### config.mk
export PLATFORM = ihp-sg13g2
export DESIGN_NAME = ram_loader
export DESIGN_NICKNAME = d
export VERILOG_FILES = /design/src/rtl/ram_loader_pkg.sv /design/src/rtl/ram_loader.sv
export SDC_FILE = /design/constraint.sdc
export NUM_CORES = 1
export LEC_CHECK = 0
export BUFFER_PORTS_ARGS = -buffer_cell sg13g2_buf_2
export CORE_UTILIZATION = 52
export CTS_BUF_LIST = sg13g2_buf_16
export CTS_CLUSTER_SIZE = 7
export DETAILED_ROUTE_END_ITERATION = 16
export GPL_TIMING_DRIVEN = 0
export PLACE_DENSITY = 0.88
export SLEW_MARGIN = 20
export SYNTH_ARGS = -nofsm -noshare
export SYNTH_HDL_FRONTEND = slang
export SYNTH_SLANG_ARGS = --single-unit
### constraint.sdc
create_clock -name clk -period 1.5 [get_ports clk]
set_clock_uncertainty 0.1 [all_clocks]
set_input_delay 0.15 -clock clk [delete_from_list [all_inputs] [get_ports clk]]
set_output_delay 0.15 -clock clk [all_outputs]
set_load 0.005 [all_outputs]
### src/rtl/ram_loader_pkg.sv
// Shared types and default sizes for the RAM16K loader.
package ram_loader_pkg;

  localparam int DEF_WIDTH  = 16;
  localparam int DEF_ADDR_W = 14;

  typedef enum logic [1:0] {
    IDLE   = 2'd0,
    STREAM = 2'd1,
    FILL   = 2'd2,
    DONE   = 2'd3
  } state_t;

endpackage

### src/rtl/ram_loader.sv
// Loads a RAM16K either from a valid/ready word stream or with a constant fill.
// Optional running checksum of written words: define LOADER_CHECKSUM_EN.
module ram_loader
  import ram_loader_pkg::*;
#(
  parameter int WIDTH  = DEF_WIDTH,
  parameter int ADDR_W = DEF_ADDR_W
) (
  input  logic              clk,
  input  logic              reset,
  input  logic              start,
  input  logic              mode,
  input  logic [ADDR_W-1:0] base,
  input  logic [ADDR_W:0]   count,
  input  logic [WIDTH-1:0]  fill_value,
  input  logic              abort,
  input  logic [WIDTH-1:0]  s_data,
  input  logic              s_valid,
  output logic              s_ready,
  output logic [WIDTH-1:0]  ram_in,
  output logic              ram_load,
  output logic [ADDR_W-1:0] ram_address,
  output logic              busy,
  output logic              done
`ifdef LOADER_CHECKSUM_EN
  ,
  output logic [WIDTH-1:0]  checksum
`endif
);

  state_t            state, state_nxt;
  logic [ADDR_W-1:0] ptr;
  logic [ADDR_W:0]   remaining;
  logic [WIDTH-1:0]  fill_q;

  always_ff @(posedge clk) begin
    if (reset) begin
      state     <= IDLE;
      ptr       <= '0;
      remaining <= '0;
      fill_q    <= '0;
    end else begin
      state <= state_nxt;
      if (state == IDLE && start) begin
        ptr       <= base;
        remaining <= count;
        fill_q    <= fill_value;
      end else if (ram_load) begin
        ptr       <= ptr + 1'b1;
        remaining <= remaining - 1'b1;
      end
    end
  end

  // Reset and abort both kill the current cycle's write so a job never
  // produces a partial extra word on its way out.
  always_comb begin
    state_nxt   = state;
    s_ready     = 1'b0;
    ram_load    = 1'b0;
    ram_in      = '0;
    ram_address = ptr;
    busy        = 1'b0;
    done        = 1'b0;
    unique case (state)
      IDLE: begin
        if (start) begin
          if (count == '0) state_nxt = DONE;
          else             state_nxt = mode ? FILL : STREAM;
        end
      end
      STREAM: begin
        busy = 1'b1;
        if (abort || reset) begin
          state_nxt = IDLE;
        end else begin
          s_ready = 1'b1;
          if (s_valid) begin
            ram_load = 1'b1;
            ram_in   = s_data;
            if (remaining == 1) state_nxt = DONE;
          end
        end
      end
      FILL: begin
        busy = 1'b1;
        if (abort || reset) begin
          state_nxt = IDLE;
        end else begin
          ram_load = 1'b1;
          ram_in   = fill_q;
          if (remaining == 1) state_nxt = DONE;
        end
      end
      DONE: begin
        done      = 1'b1;
        state_nxt = IDLE;
      end
      default: state_nxt = IDLE;
    endcase
  end

`ifdef LOADER_CHECKSUM_EN
  always_ff @(posedge clk) begin
    if (reset)                     checksum <= '0;
    else if (state == IDLE && start) checksum <= '0;
    else if (ram_load)             checksum <= checksum + ram_in;
  end
`endif

endmodule

## After elaboration in Yosys (flattened, before gate mapping)

Cells that the tools add are included.

- Register bits: 47
- Output and inout port bits: 34

- $add $sub $neg: 2
- Equal/unequal tests: 6
- Multiplexer cells: 23
- Reduce and logical (&&, ||, !) cells: 7

Operators with widths:

| kind | number |
|---|---|
| $mux W16 | 3 |
| $pmux W16 S2 | 1 |
| $mux W15 | 2 |
| $mux W14 | 2 |
| $eq A15 B1 Y1 const B | 1 |
| $logic_not A15 Y1 | 1 |
| $sub A15 B1 Y15 const B | 1 |
| $add A14 B1 Y14 const B | 1 |
| $mux W2 | 7 |
| $pmux W2 S4 | 1 |
| $mux W1 | 6 |
| $eq A2 B2 Y1 const B | 2 |
| $ne A3 B3 Y1 const B | 1 |
| $eq A2 B1 Y1 const B | 1 |
| $logic_not A2 Y1 | 1 |
| $ne A2 B2 Y1 const B | 1 |
| $pmux W1 S2 | 1 |
| $reduce_and A2 Y1 | 1 |
| $reduce_bool A2 Y1 | 1 |
| $reduce_or A2 Y1 | 1 |
| $logic_and A1 B1 Y1 | 1 |
| $logic_or A1 B1 Y1 | 1 |

## Longest topological paths before layout

Gate-level depths: netlist of the first run.

- Depth after elaboration: 5
- Mapped depth: 8
- Gate-level depth less buffers: 6

## Worst setup path before layout of the first run

No wires, ideal clock.

- Path kind: flip-flop to flip-flop
- Start: register remaining[2]
- End: register remaining[10]
- Library setup time: 117 ps
- Arrival time: 925 ps
- Data required time: 1283 ps
- Path slack: 358 ps
- Cell stages (with the launch flop): 6
- Clock period less this slack: 1142 ps
- Cells stage by stage: dfrbpq_1 nor4_2 nand3_1 a221oi_1 o21ai_1 and2_1

- Cells in the longest elaborated chain, start to end: 3

RTL lines:

| element | line | RTL |
|---|---|---|
| from (decl) | ram_loader.sv:33 | `logic [ADDR_W:0] remaining;` |
| from (signal assigned) | ram_loader.sv:46 | `remaining <= count;` |
| from (signal assigned) | ram_loader.sv:50 | `remaining <= remaining - 1'b1;` |
| $sub A15 B1 Y15 | ram_loader.sv:50 |  |
| $mux W15 | ram_loader.sv:48 | `end else if (ram_load) begin` |
| $mux W15 | ram_loader.sv:44 | `if (state == IDLE && start) begin` |

No other way between the ends. The select of a mux whose other input is x is not followed.
A chain may end at the register's enable or synchronous reset.

## Final worst setup path of the first run

- Start: register state[1]
- End: output ram_in[7]

- Cells in the longest elaborated chain, start to end: 2
- Elaborated cells between the ends (all ways): 3
- Those cells by class: eq/ne (2); mux (1)

RTL lines:

| element | line | RTL |
|---|---|---|
| from (decl) | ram_loader.sv:31 | `state_t state, state_nxt;` |
| from (signal assigned) | ram_loader.sv:43 | `state <= state_nxt;` |
| $eq A2 B2 Y1 / $eq A2 B1 Y1 (equally long branches) | ram_loader.sv:65 | `unique case (state)` |
| $pmux W16 S2 (*) | ram_loader.sv:65 |  |
| to (decl) | ram_loader.sv:20 | `output logic [WIDTH-1:0] ram_in,` |

Every way passes the cells marked *; elsewhere a longest branch is shown, timed or not.

==> results of run 1 <==
synth_stat cells (all sizes together):
| cell type | instances |
|---|---|
| a21oi | 51 |
| dfrbpq | 47 |
| nand2 | 46 |
| o21ai | 26 |
| inv | 25 |
| a22oi | 21 |
| buf | 21 |
| nor3 | 19 |
| nor4 | 11 |
| nor2 | 10 |
| and2 | 9 |
| nand3 | 9 |
| nand4 | 9 |
| xnor2 | 9 |
| xor2 | 8 |
| a221oi | 4 |
| nand2b | 4 |
| or2 | 4 |
| nand3b | 3 |
| nor2b | 3 |
| and3 | 2 |
| a21o | 1 |
| and4 | 1 |
| or3 | 1 |
| or4 | 1 |
| tiehi | 1 |
power by group through the flow:
| stage | sequential [mW] | clock (mW) | combinational [mW] |
|---|---|---|---|
| 3_5_place_dp | 1.92 | 0 | 0.445 |
| 4_1_cts | 1.91 | 1.27 | 0.463 |
| 3_3_place_gp | 1.91 | 0 | 0.413 |
| 2_1_floorplan | 1.90 | 0 | 0.258 |
| 5_1_grt | 1.92 | 1.31 | 0.545 |
| 6_report | 1.91 | 1.26 | 0.497 |
repair_timing:
item	4_1_cts	5_1_grt
gates resized for setup	17	20
pin swaps	3	6
setup buffers	5	5
hold endpoints to repair	0	0
endpoints found under the setup margin	50	46
per-stage QoR:
stage / area (um2) / power [mW] / setup TNS, ps / hold WS, ps / util
after global routing: 7140 / 3.77 / -28.2 / 53.2 / 0.764
after global placement: 6360 / 2.33 / 0 / 190 / 0.681
after floorplan: 5450 / 2.16 / 0 / 156 / -
after detailed placement: 6510 / 2.37 / -5780 / 197 / 0.697
final: 7140 / 3.67 / 0 / 60.9 / 0.764
after CTS: 7010 / 3.64 / 0 / 48.4 / 0.750
metal layers:
| layer | vias to the layer above | GRT usage |
|---|---|---|
| Metal3 | 135 | 0.145 |
| Metal4 | 2 | 0.00261 |
| Metal2 | 1468 | 0.295 |
| Metal5 | - | 0 |
| Metal1 | 1586 | - |
worst max-delay path: stages, from the launching register on:
cell and delay [ps]:
dfrbpq_2 190, buf_8 70, buf_4 110, nand2b_2 60
nor2_2 70, buf_2 100, buf_4 110, buf_8 80
a22oi_1 80, inv_1 60, buf_2 80
final cells by class:
cell class	count	area [um2]	share of cell area
multi-input cells	252	2470	0.347
clock inverters	1	5.44	0.000763
clock buffers	9	408	0.0572
inverters	25	142	0.0198
tie cells	47	341	0.0478
plain buffers	21	212	0.0297
flip-flops and latches	47	2310	0.323
repair buffers	130	1250	0.175
cells by family after synthesis:
family | share of synthesized area
flops | 0.450
xor+xnor | 0.0482
compound gates | 0.195
simple gates | 0.238
other cells | 0.00142
buf+inv | 0.0677
flip-flops by register name, indices dropped and copies added (netlist names):
register,flops
fill_q,16
remaining,15
ram_address,14
state,2
worst paths after layout:
path | from | to | cells past startpoint
setup reg to reg | state[1] | fill_q[15] | 10
hold reg to reg | fill_q[6] | fill_q[6] | 2
hold / removal | fill_value[4] | fill_q[4] | 3
setup / recovery | state[1] | ram_in[7] | 10
==> key figures, run 1 <==
STA
  • Hold Vio Cnt, Final: 0
  • Final Cycle Share: 0.957
  • Setup ws final: approximately 64 ps
  • Final setup violation count: 0
  • Relative slew slack: 0.893
  • Final Max Slew Viols: 0
  • Pins over their fanout limit: 0
  • Peak Freq: approximately 700 MHz
  • Post-route minimum period: 1440 ps
  • Slew @ Worst Pin: around 270 ps

Pwr
  • Clock power share: 0.343
  • Cell Pwr Density: roughly 500 nW/um2
  • P_int: approximately 2.9 mW
  • Net Sw Frac: 0.199
  • Max rail drop VDD: around 7300 uV
  • Net Switching: 0.732 mW
  • Sequential power share: 0.521
  • Leak: 192 nW
  • Combinational Power Share: 0.135

Cells and area
  • Synth-to-Final Area Change: 39.4%
  • Ant. Diodes: 0
  • Most common cell after layout, fill and taps aside: buf_2
  • NumNets Final: 600
  • # fillers: approximately 400
  • Post-Layout Cell Count: around 530
  • Most frequent cells in the layout: buf_2, a21oi_1, tiehi
  • Share of layout cells above drive strength 1: 0.280

Synth
  • Post-synth cell types: 33
  • Mapped Cells: ~350
  • Mapped cell area: 5120 um2
  • Synth top area cells: dfrbpq_1, a21oi_1, nand2_1
  • Post-synth top area cell: dfrbpq_1
  • Syn avg cell area: between 10 and 15 um2
  • Seq/Total Area, Yosys: 0.450
  • Yosys warns: 1
  • Yosys top cell area share: 0.450
  • FF+latch count, synth: between 40 and 50

Global route
  • Total gr overflow: 0
  • First-pass GRT wire length: roughly 21000 um
  • Largest net degree at the start of global routing: 9
  • Number of global-route vias before repair: roughly 3100
  • Initial antenna violation count: 0
  • GRT Overall Usage: 0.106

Die
  • Num rows: 25
  • Initial core utilization: 0.548
  • Die Area: 18000 um2
  • Die Y: roughly 130 um
  • # Taps: 0
  • Die W: around 130 um
  • IO Pins: slightly above 100
  • Area of the core: just over 9000 um2

Clock network
  • CTS tree: done
  • Max clock buf depth: 2
  • Clock sinks: 47
  • Cts bufs inserted: 9
  • Hold_buf cts: 0
  • Clock root buffer: buf_16
  • Clock slew at reported path FFs: roughly 20 ps
  • Clock Latency Late Sink: 160 ps
  • H-tree levels: 3

Critical path
  • Worst Setup Start Kind: flip-flop
  • Endpoint class of the critical path: output port
  • Flop2flop setup slack: about 70 ps
  • Setup CP Type: flip-flop to output port
  • Worst EP arrival: around 1200 ps
  • CP Data Required Time: between 1000 and 1500 ps
  • Critical path fanouts, max: 8

Drt
  • DRC: 0
  • WL/cell: 26.7 um
  • Routed vias/inst: 6.00
  • 1st-iter DRT viols: 318
  • Routed Antenna Nets: 0
  • Metal3 routed WL: 5540 um
  • Wire length on Metal2: ~7900 um
  • WL final: 14200 um
  • Pre-Repair DR Iteration Count: 4
  • Highest metal used: Metal5
  • Metal4 WL: just under 800 um
  • Vias: 3191

Placement
  • Gpl congestion: roughly 0.51
  • DPL Wire Length: roughly 11000 um
  • Placed instance count: just over 500
  • Port Buffers: 100
  • Setup Slack @ Placement: -256 ps

Run
  • Max-cap violations: 0

Min path
  • HP Class: input port to flip-flop

Outcome
  • Outcome: completed
(Power assumes the default switching activity.)
==> run 2: changes to the inputs <==
CELL_PAD_IN_SITES_DETAIL_PLACEMENT = 1   (was not set)
CELL_PAD_IN_SITES_GLOBAL_PLACEMENT = 1   (was not set)
CORE_UTILIZATION = 40   (was 52)
PLACE_DENSITY = 0.89   (was 0.88)
SLEW_MARGIN = 40   (was 20)
==> run 2 against run 1 <==
Final area is essentially flat. Fmax is essentially flat. Setup slack gained 0.61 ps. Critical path depth shrank 1. Sequential share of layout area is essentially flat. Worst hold slack lost 2.1 ps. Power grew 0.15%. Via count shrank 2.6%. Critical path type unchanged. Largest power group unchanged. Highest routed layer unchanged.
==> key figures, run 2 (synthesized netlist as in run 1, its figures left out) <==
Cells and area
  • Share of layout cells above drive strength 1: 0.282 (+0.00159)
  • Most frequent cells in the layout: buf_2, a21oi_1, tiehi
  • Post-Layout Cell Count: 529 (-0.56%)
  • Finished Cell Area: 7140 um2 (about the same)
  • Max reg flops: 16 (unchanged)
  • # fillers: 888 (+120%)
  • Final core utilization: 0.577 (-0.187)
  • Most common cell after layout, fill and taps aside: buf_2
  • Register area: 2310 um2 (unchanged)
  • Ant. Diodes: 0 (unchanged)
  • Largest Register: fill_q
  • Synth-to-Final Area Change: 39.4% (about the same)
  • Area occupied by multi-input gates: 2500 um2 (+1.0%)
  • NumNets Final: 597 (-0.50%)

Global route
  • Number of global-route vias before repair: 3315 (+7.8%)
  • Total gr overflow: 0 (unchanged)
  • Initial antenna violation count: 0 (unchanged)
  • Largest net degree at the start of global routing: 9 (unchanged)
  • GRT Overall Usage: 0.0946 (-0.0114)
  • First-pass GRT wire length: 23300 um (+11%)

Die
  • IO Pins: 101 (unchanged)
  • Initial core utilization: 0.414 (-0.134)
  • Die Y: 148 um (+10%)
  • Die Area: 21900 um2 (+22%)
  • # Taps: 0 (unchanged)
  • Die W: 148 um (+10%)
  • Area of the core: 12400 um2 (+32%)
  • Num rows: 29 (+16%)

Clock network
  • Clock root buffer: buf_16
  • Max clock buf depth: 2 (unchanged)
  • Cts bufs inserted: 9 (unchanged)
  • Clock sinks: 47 (unchanged)
  • H-tree levels: 3 (unchanged)
  • Clock Latency Late Sink: 160 ps (about the same)
  • CTS tree: done
  • Clock slew at reported path FFs: 20 ps (about the same)

STA
  • Post-route minimum period: 1440 ps (-0.607 ps)
  • Hold Vio Cnt, Final: 0 (unchanged)
  • RSZ-0062 raised after global routing: false
  • Relative slew slack: 0.885 (-0.00874)
  • Slew @ Worst Pin: 289 ps (+21.9 ps)
  • Pins over their fanout limit: 0 (unchanged)
  • Final setup violation count: 0 (unchanged)
  • Peak Freq: 697 MHz (about the same)
  • Final Max Slew Viols: 0 (unchanged)
  • Final Cycle Share: 0.957 (about the same)

Pwr
  • Leak: 312 nW (+62%)
  • Cell Pwr Density: 515 nW/um2 (+0.18%)
  • Max rail drop VDD: 5070 uV (-31%)

Drt
  • Metal3 routed WL: 5990 um (+8.1%)
  • Routed Antenna Nets: 0 (unchanged)
  • DRC: 0 (unchanged)
  • WL final: 15100 um (+6.2%)
  • Routed vias/inst: 5.88 (-2.0%)
  • Wire length on Metal2: 8330 um (+6.0%)
  • 1st-iter DRT viols: 322 (+1.3%)
  • WL/cell: 28.5 um (+6.8%)
  • Metal4 WL: 683 um (-11%)
  • Vias: 3108 (-2.6%)
  • Pre-Repair DR Iteration Count: 6 (+2)

Critical path
  • Worst EP arrival: 1190 ps (about the same)
  • Crit-path slowest cell: dfrbpq_2
  • Critical R2R Launch: state[1]
  • Critical path fanouts, max: 8 (unchanged)
  • CP most frequent cell: buf_2
  • Critical-path cell list: buf_2 -> buf_8 -> nand2_2 -> nor3_2 -> buf_2 -> buf_4 -> a22oi_1 -> inv_1 -> buf_2
  • Setup CP Type: flip-flop to output port
  • Worst Setup Start Kind: flip-flop
  • Critical path's largest stage delay: 200 ps (about the same)
  • Endpoint class of the critical path: output port
  • CP Data Required Time: 1250 ps (about the same)
  • CP Launch Point: state[0]

Outcome
  • Outcome: completed

Placement
  • Port Buffers: 100 (unchanged)
  • Cell Area, Placed: 6510 um2 (unchanged)
  • Placed instance count: 513 (unchanged)
  • DPL Wire Length: 12000 um (+13%)
  • Gpl congestion: 0.526 (+2.8%)

Min path
  • Hold_sp: fill_value[0]
  • HP Class: input port to flip-flop

Run
  • Max-cap violations: 0 (unchanged)
[run 2: routing by layer]
layer,share of wire,global-route usage,vias to the layer above
Metal4,0.045,0.00252,4
Metal1,-,-,1582
Metal3,0.40,0.132,102
Metal5,0.0048,0,-
Metal2,0.55,0.259,1420
[run 2: worst max-delay path: cells and delay by family, from the launching register on]
kind	cells	cell delay, ps
compound gates	1	70
flops	1	200
simple gates	2	210
buf+inv	6	550
[run 2: stage by stage]
stage / hold WS [ps] / setup slack, ps / TNS (ps) / power (mW)
floorplan: 156 / 358 / 0 / 2.16
global placement: 192 / 143 / 0 / 2.34
detailed placement: 195 / -283 / -7210 / 2.38
CTS: 44.8 / 5.78 / 0 / 3.67
global route: 48.2 / 5.50 / 0 / 3.79
finish: 58.7 / 65.0 / 0 / 3.67
[run 2: layout make-up]
| class | count | share of cell area |
|---|---|---|
| inverters | 25 | 0.0208 |
| plain buffers | 20 | 0.0277 |
| flip-flops and latches | 47 | 0.323 |
| clock buffers | 9 | 0.0572 |
| clock inverters | 1 | 0.000763 |
| repair buffers | 128 | 0.172 |
| tie cells | 47 | 0.0478 |
| multi-input cells | 252 | 0.350 |
[run 2: path summary, 6_finish.rpt]
kind / endpoint / slack (ps) / cells past startpoint
max: ram_in[8] / 60 / 9
min: fill_q[0] / 60 / 3
max reg2reg: ram_address[7] / 80 / 10
min reg2reg: fill_q[9] / 200 / 2
[run 2: where the power goes]
group | total, mW | internal (mW) | switching (mW)
clock network | 1.26 | 0.873 | 0.388
logic | 0.499 | 0.224 | 0.275
registers | 1.91 | 1.84 | 0.0747
[run 2: what timing repair did]
action	CTS	global route
setup buffers	3	4
gates resized for setup	24	13
pin swaps	4	7
hold buffers	0	0
setup endpoints to repair	56	45
==> run 3: changes to the inputs <==
CORE_MARGIN = 24   (was not set)
SETUP_SLACK_MARGIN = 0.4   (was not set)
==> run 3 against run 2 <==
The run now ends with negative setup slack unresolved. Final area rose by 28%. Global-route usage rose by 1.2 points. Combinational power rose by 110%. Die area rose by 18%. Critical path type is now flip-flop to flip-flop. Via count rose by 30%. Cell count rose by 13%. Sequential cell count did not move. Power rose by 17%. Largest power group unchanged.
==> key figures, run 3 (synthesized netlist as in run 1, its figures left out) <==
Global route
  • GRT Overall Usage: 0.107 (+0.0123)
  • Total gr overflow: 0 (unchanged)
  • Number of global-route vias before repair: 3757 (+13%)
  • Largest net degree at the start of global routing: 9 (unchanged)
  • Initial antenna violation count: 0 (unchanged)
  • First-pass GRT wire length: 30400 um (+30%)

Clock network
  • Clock slew at reported path FFs: 30 ps (about the same)
  • Clock sinks: 47 (unchanged)
  • Clock root buffer: buf_16
  • H-tree levels: 3 (unchanged)
  • CTS tree: done
  • Cts bufs inserted: 9 (unchanged)
  • Max clock buf depth: 2 (unchanged)
  • Hold_buf cts: 0 (unchanged)
  • Clock Latency Late Sink: 170 ps (about the same)

Critical path
  • Critical path's largest stage delay: 210 ps (about the same)
  • Worst Setup Start Kind: flip-flop
  • Critical path fanouts, max: 5 (-3)
  • Setup CP Type: flip-flop to flip-flop
  • Critical-path cell list: buf_2 -> nand3b_1 -> a21o_2 -> inv_4 -> buf_8 -> buf_16 -> buf_8 -> nand3b_1 -> xor2_1 -> a21oi_1
  • Crit path buf inv count: 5 (-1)
  • Worst EP arrival: 1470 ps (+280 ps)
  • Crit-path slowest cell: dfrbpq_2
  • Top Family by Delay on Critical Path: buffers and inverters
  • Endpoint class of the critical path: flip-flop
  • CP Data Required Time: 1440 ps (+190 ps)

Drt
  • Pre-Repair DR Iteration Count: 5 (-1)
  • Routed vias/inst: 6.78 (+15%)
  • DRC: 0 (unchanged)
  • Metal4 WL: 2320 um (+240%)
  • 1st-iter DRT viols: 446 (+39%)
  • Vias: 4053 (+30%)
  • WL final: 25300 um (+68%)
  • WL/cell: 42.3 um (+48%)
  • Wire length on Metal2: 12700 um (+53%)
  • Routed Antenna Nets: 0 (unchanged)
  • Metal3 routed WL: 10300 um (+71%)

Pwr
  • Combinational Power Share: 0.239 (+0.103)
  • Sequential power share: 0.448 (-0.073)
  • Cell Pwr Density: 471 nW/um2 (-8.5%)
  • P_int: 3.28 mW (+12%)
  • Clock power share: 0.313 (-0.030)
  • Net Sw Frac: 0.240 (+0.0390)
  • Leak: 220 nW (-29%)
  • Max rail drop VDD: 8460 uV (+67%)
  • Net Switching: 1.04 mW (+40%)

Cells and area
  • Most common cell after layout, fill and taps aside: buf_2
  • NumNets Final: 660 (+11%)
  • Post-Layout Cell Count: 598 (+13%)
  • Final core utilization: 0.741 (+0.164)
  • Max reg flops: 16 (unchanged)
  • Ant. Diodes: 0 (unchanged)
  • Largest Register: fill_q
  • Most frequent cells in the layout: buf_2, buf_1, tiehi
  • Synth-to-Final Area Change: 78.9%
  • Share of layout cells above drive strength 1: 0.443 (+0.161)

STA
  • Peak Freq: 651 MHz (-6.6%)
  • Final Cycle Share: 1.02 (+0.0675)
  • Final setup violation count: 2 (+2)
  • RSZ-0062 raised after global routing: true
  • Pins over their fanout limit: 0 (unchanged)
  • Final Max Slew Viols: 0 (unchanged)
  • Post-route minimum period: 1540 ps (+101 ps)
  • Setup ws final: -36.3 ps (-101 ps)
  • Slew @ Worst Pin: 301 ps (+12.2 ps)
  • Hold Vio Cnt, Final: 0 (unchanged)
  • Relative slew slack: 0.880 (-0.00488)

Die
  • Die Area: 26000 um2 (+18%)
  • Die Y: 161 um (+8.8%)
  • Initial core utilization: 0.414 (unchanged)
  • Area of the core: 12400 um2 (unchanged)
  • Num rows: 29 (unchanged)
  • Die W: 161 um (+8.8%)
  • # Taps: 0 (unchanged)
  • IO Pins: 101 (unchanged)

Outcome
  • Outcome: complete, but fails checks
  • Violated checks: negative setup slack

Placement
  • Port Buffers: 100 (unchanged)
  • Gpl congestion: 0.567 (+7.8%)
  • DPL Wire Length: 12300 um (+2.4%)
  • Placed instance count: 513 (unchanged)

Run
  • Max-cap violations: 0 (unchanged)

Min path
  • HP Class: input port to flip-flop
-- run 3: final timing paths --
| path | start | endpoint | slack [ps] | cells after the start |
|---|---|---|---|---|
| hold / removal | fill_value[6] | fill_q[6] | 60 | 3 |
| hold reg to reg | fill_q[6] | fill_q[6] | 200 | 2 |
| setup / recovery | state[0] | remaining[7] | -40 | 10 |
| setup reg to reg | state[0] | remaining[7] | -40 | 10 |
-- run 3: what timing repair did --
action	4_1_cts	5_1_grt
pin swaps	54	51
setup buffers	50	19
setup endpoints to repair	67	66
resized for setup	128	80
hold endpoints to repair	0	0
-- run 3: area by class of cell --
| class | instances | area, um2 |
|---|---|---|
| buffer | 21 | 490 |
| clock buffer | 9 | 408 |
| clock inverter | 7 | 38.1 |
| fill | 771 | 3200 |
| inverter | 25 | 143 |
| multi-input combinational | 252 | 2860 |
| sequential | 47 | 2310 |
| tie | 47 | 341 |
| timing repair buffer | 190 | 2560 |
-- run 3: power groups by stage --
| stage | Sequential [mW] | Clock, mW | Combinational, mW |
|---|---|---|---|
| 2_1_floorplan | 1.90 | 0 | 0.258 |
| 3_3_place_gp | 1.92 | 0 | 0.424 |
| 3_5_place_dp | 1.92 | 0 | 0.462 |
| 4_1_cts | 1.91 | 1.31 | 0.724 |
| 5_1_grt | 1.95 | 1.39 | 1.08 |
| 6_report | 1.94 | 1.35 | 1.03 |
-- run 3: per-layer routing --
metal,track usage,vias to the layer above,part of all wire
Metal1,-,1713,-
Metal4,0.00504,6,0.092
Metal5,0,-,0.00051
Metal2,0.284,2056,0.50
Metal3,0.154,278,0.41
-- run 3: tightest hold or removal path, delay by kind of cell --
family / cells / cell delay [ps]
buf+inv: 1 / 60
compound gates: 1 / 40
simple gates: 1 / 40
-- run 3: stage by stage --
| step | hold WS [ps] | setup WS, ps | instance area, um2 | power (mW) | TNS (ps) |
|---|---|---|---|---|---|
| final | 57.7 | -36.3 | 9160 | 4.32 | -40.3 |
| after global routing | 38.7 | -71.6 | 9160 | 4.42 | -575 |
| after CTS | 47.5 | 154 | 8270 | 3.95 | 0 |
| after detailed placement | 196 | -323 | 6520 | 2.38 | -8650 |
| after global placement | 189 | 162 | 6360 | 2.34 | 0 |
| after floorplan | 156 | 389 | 5460 | 2.16 | 0 |
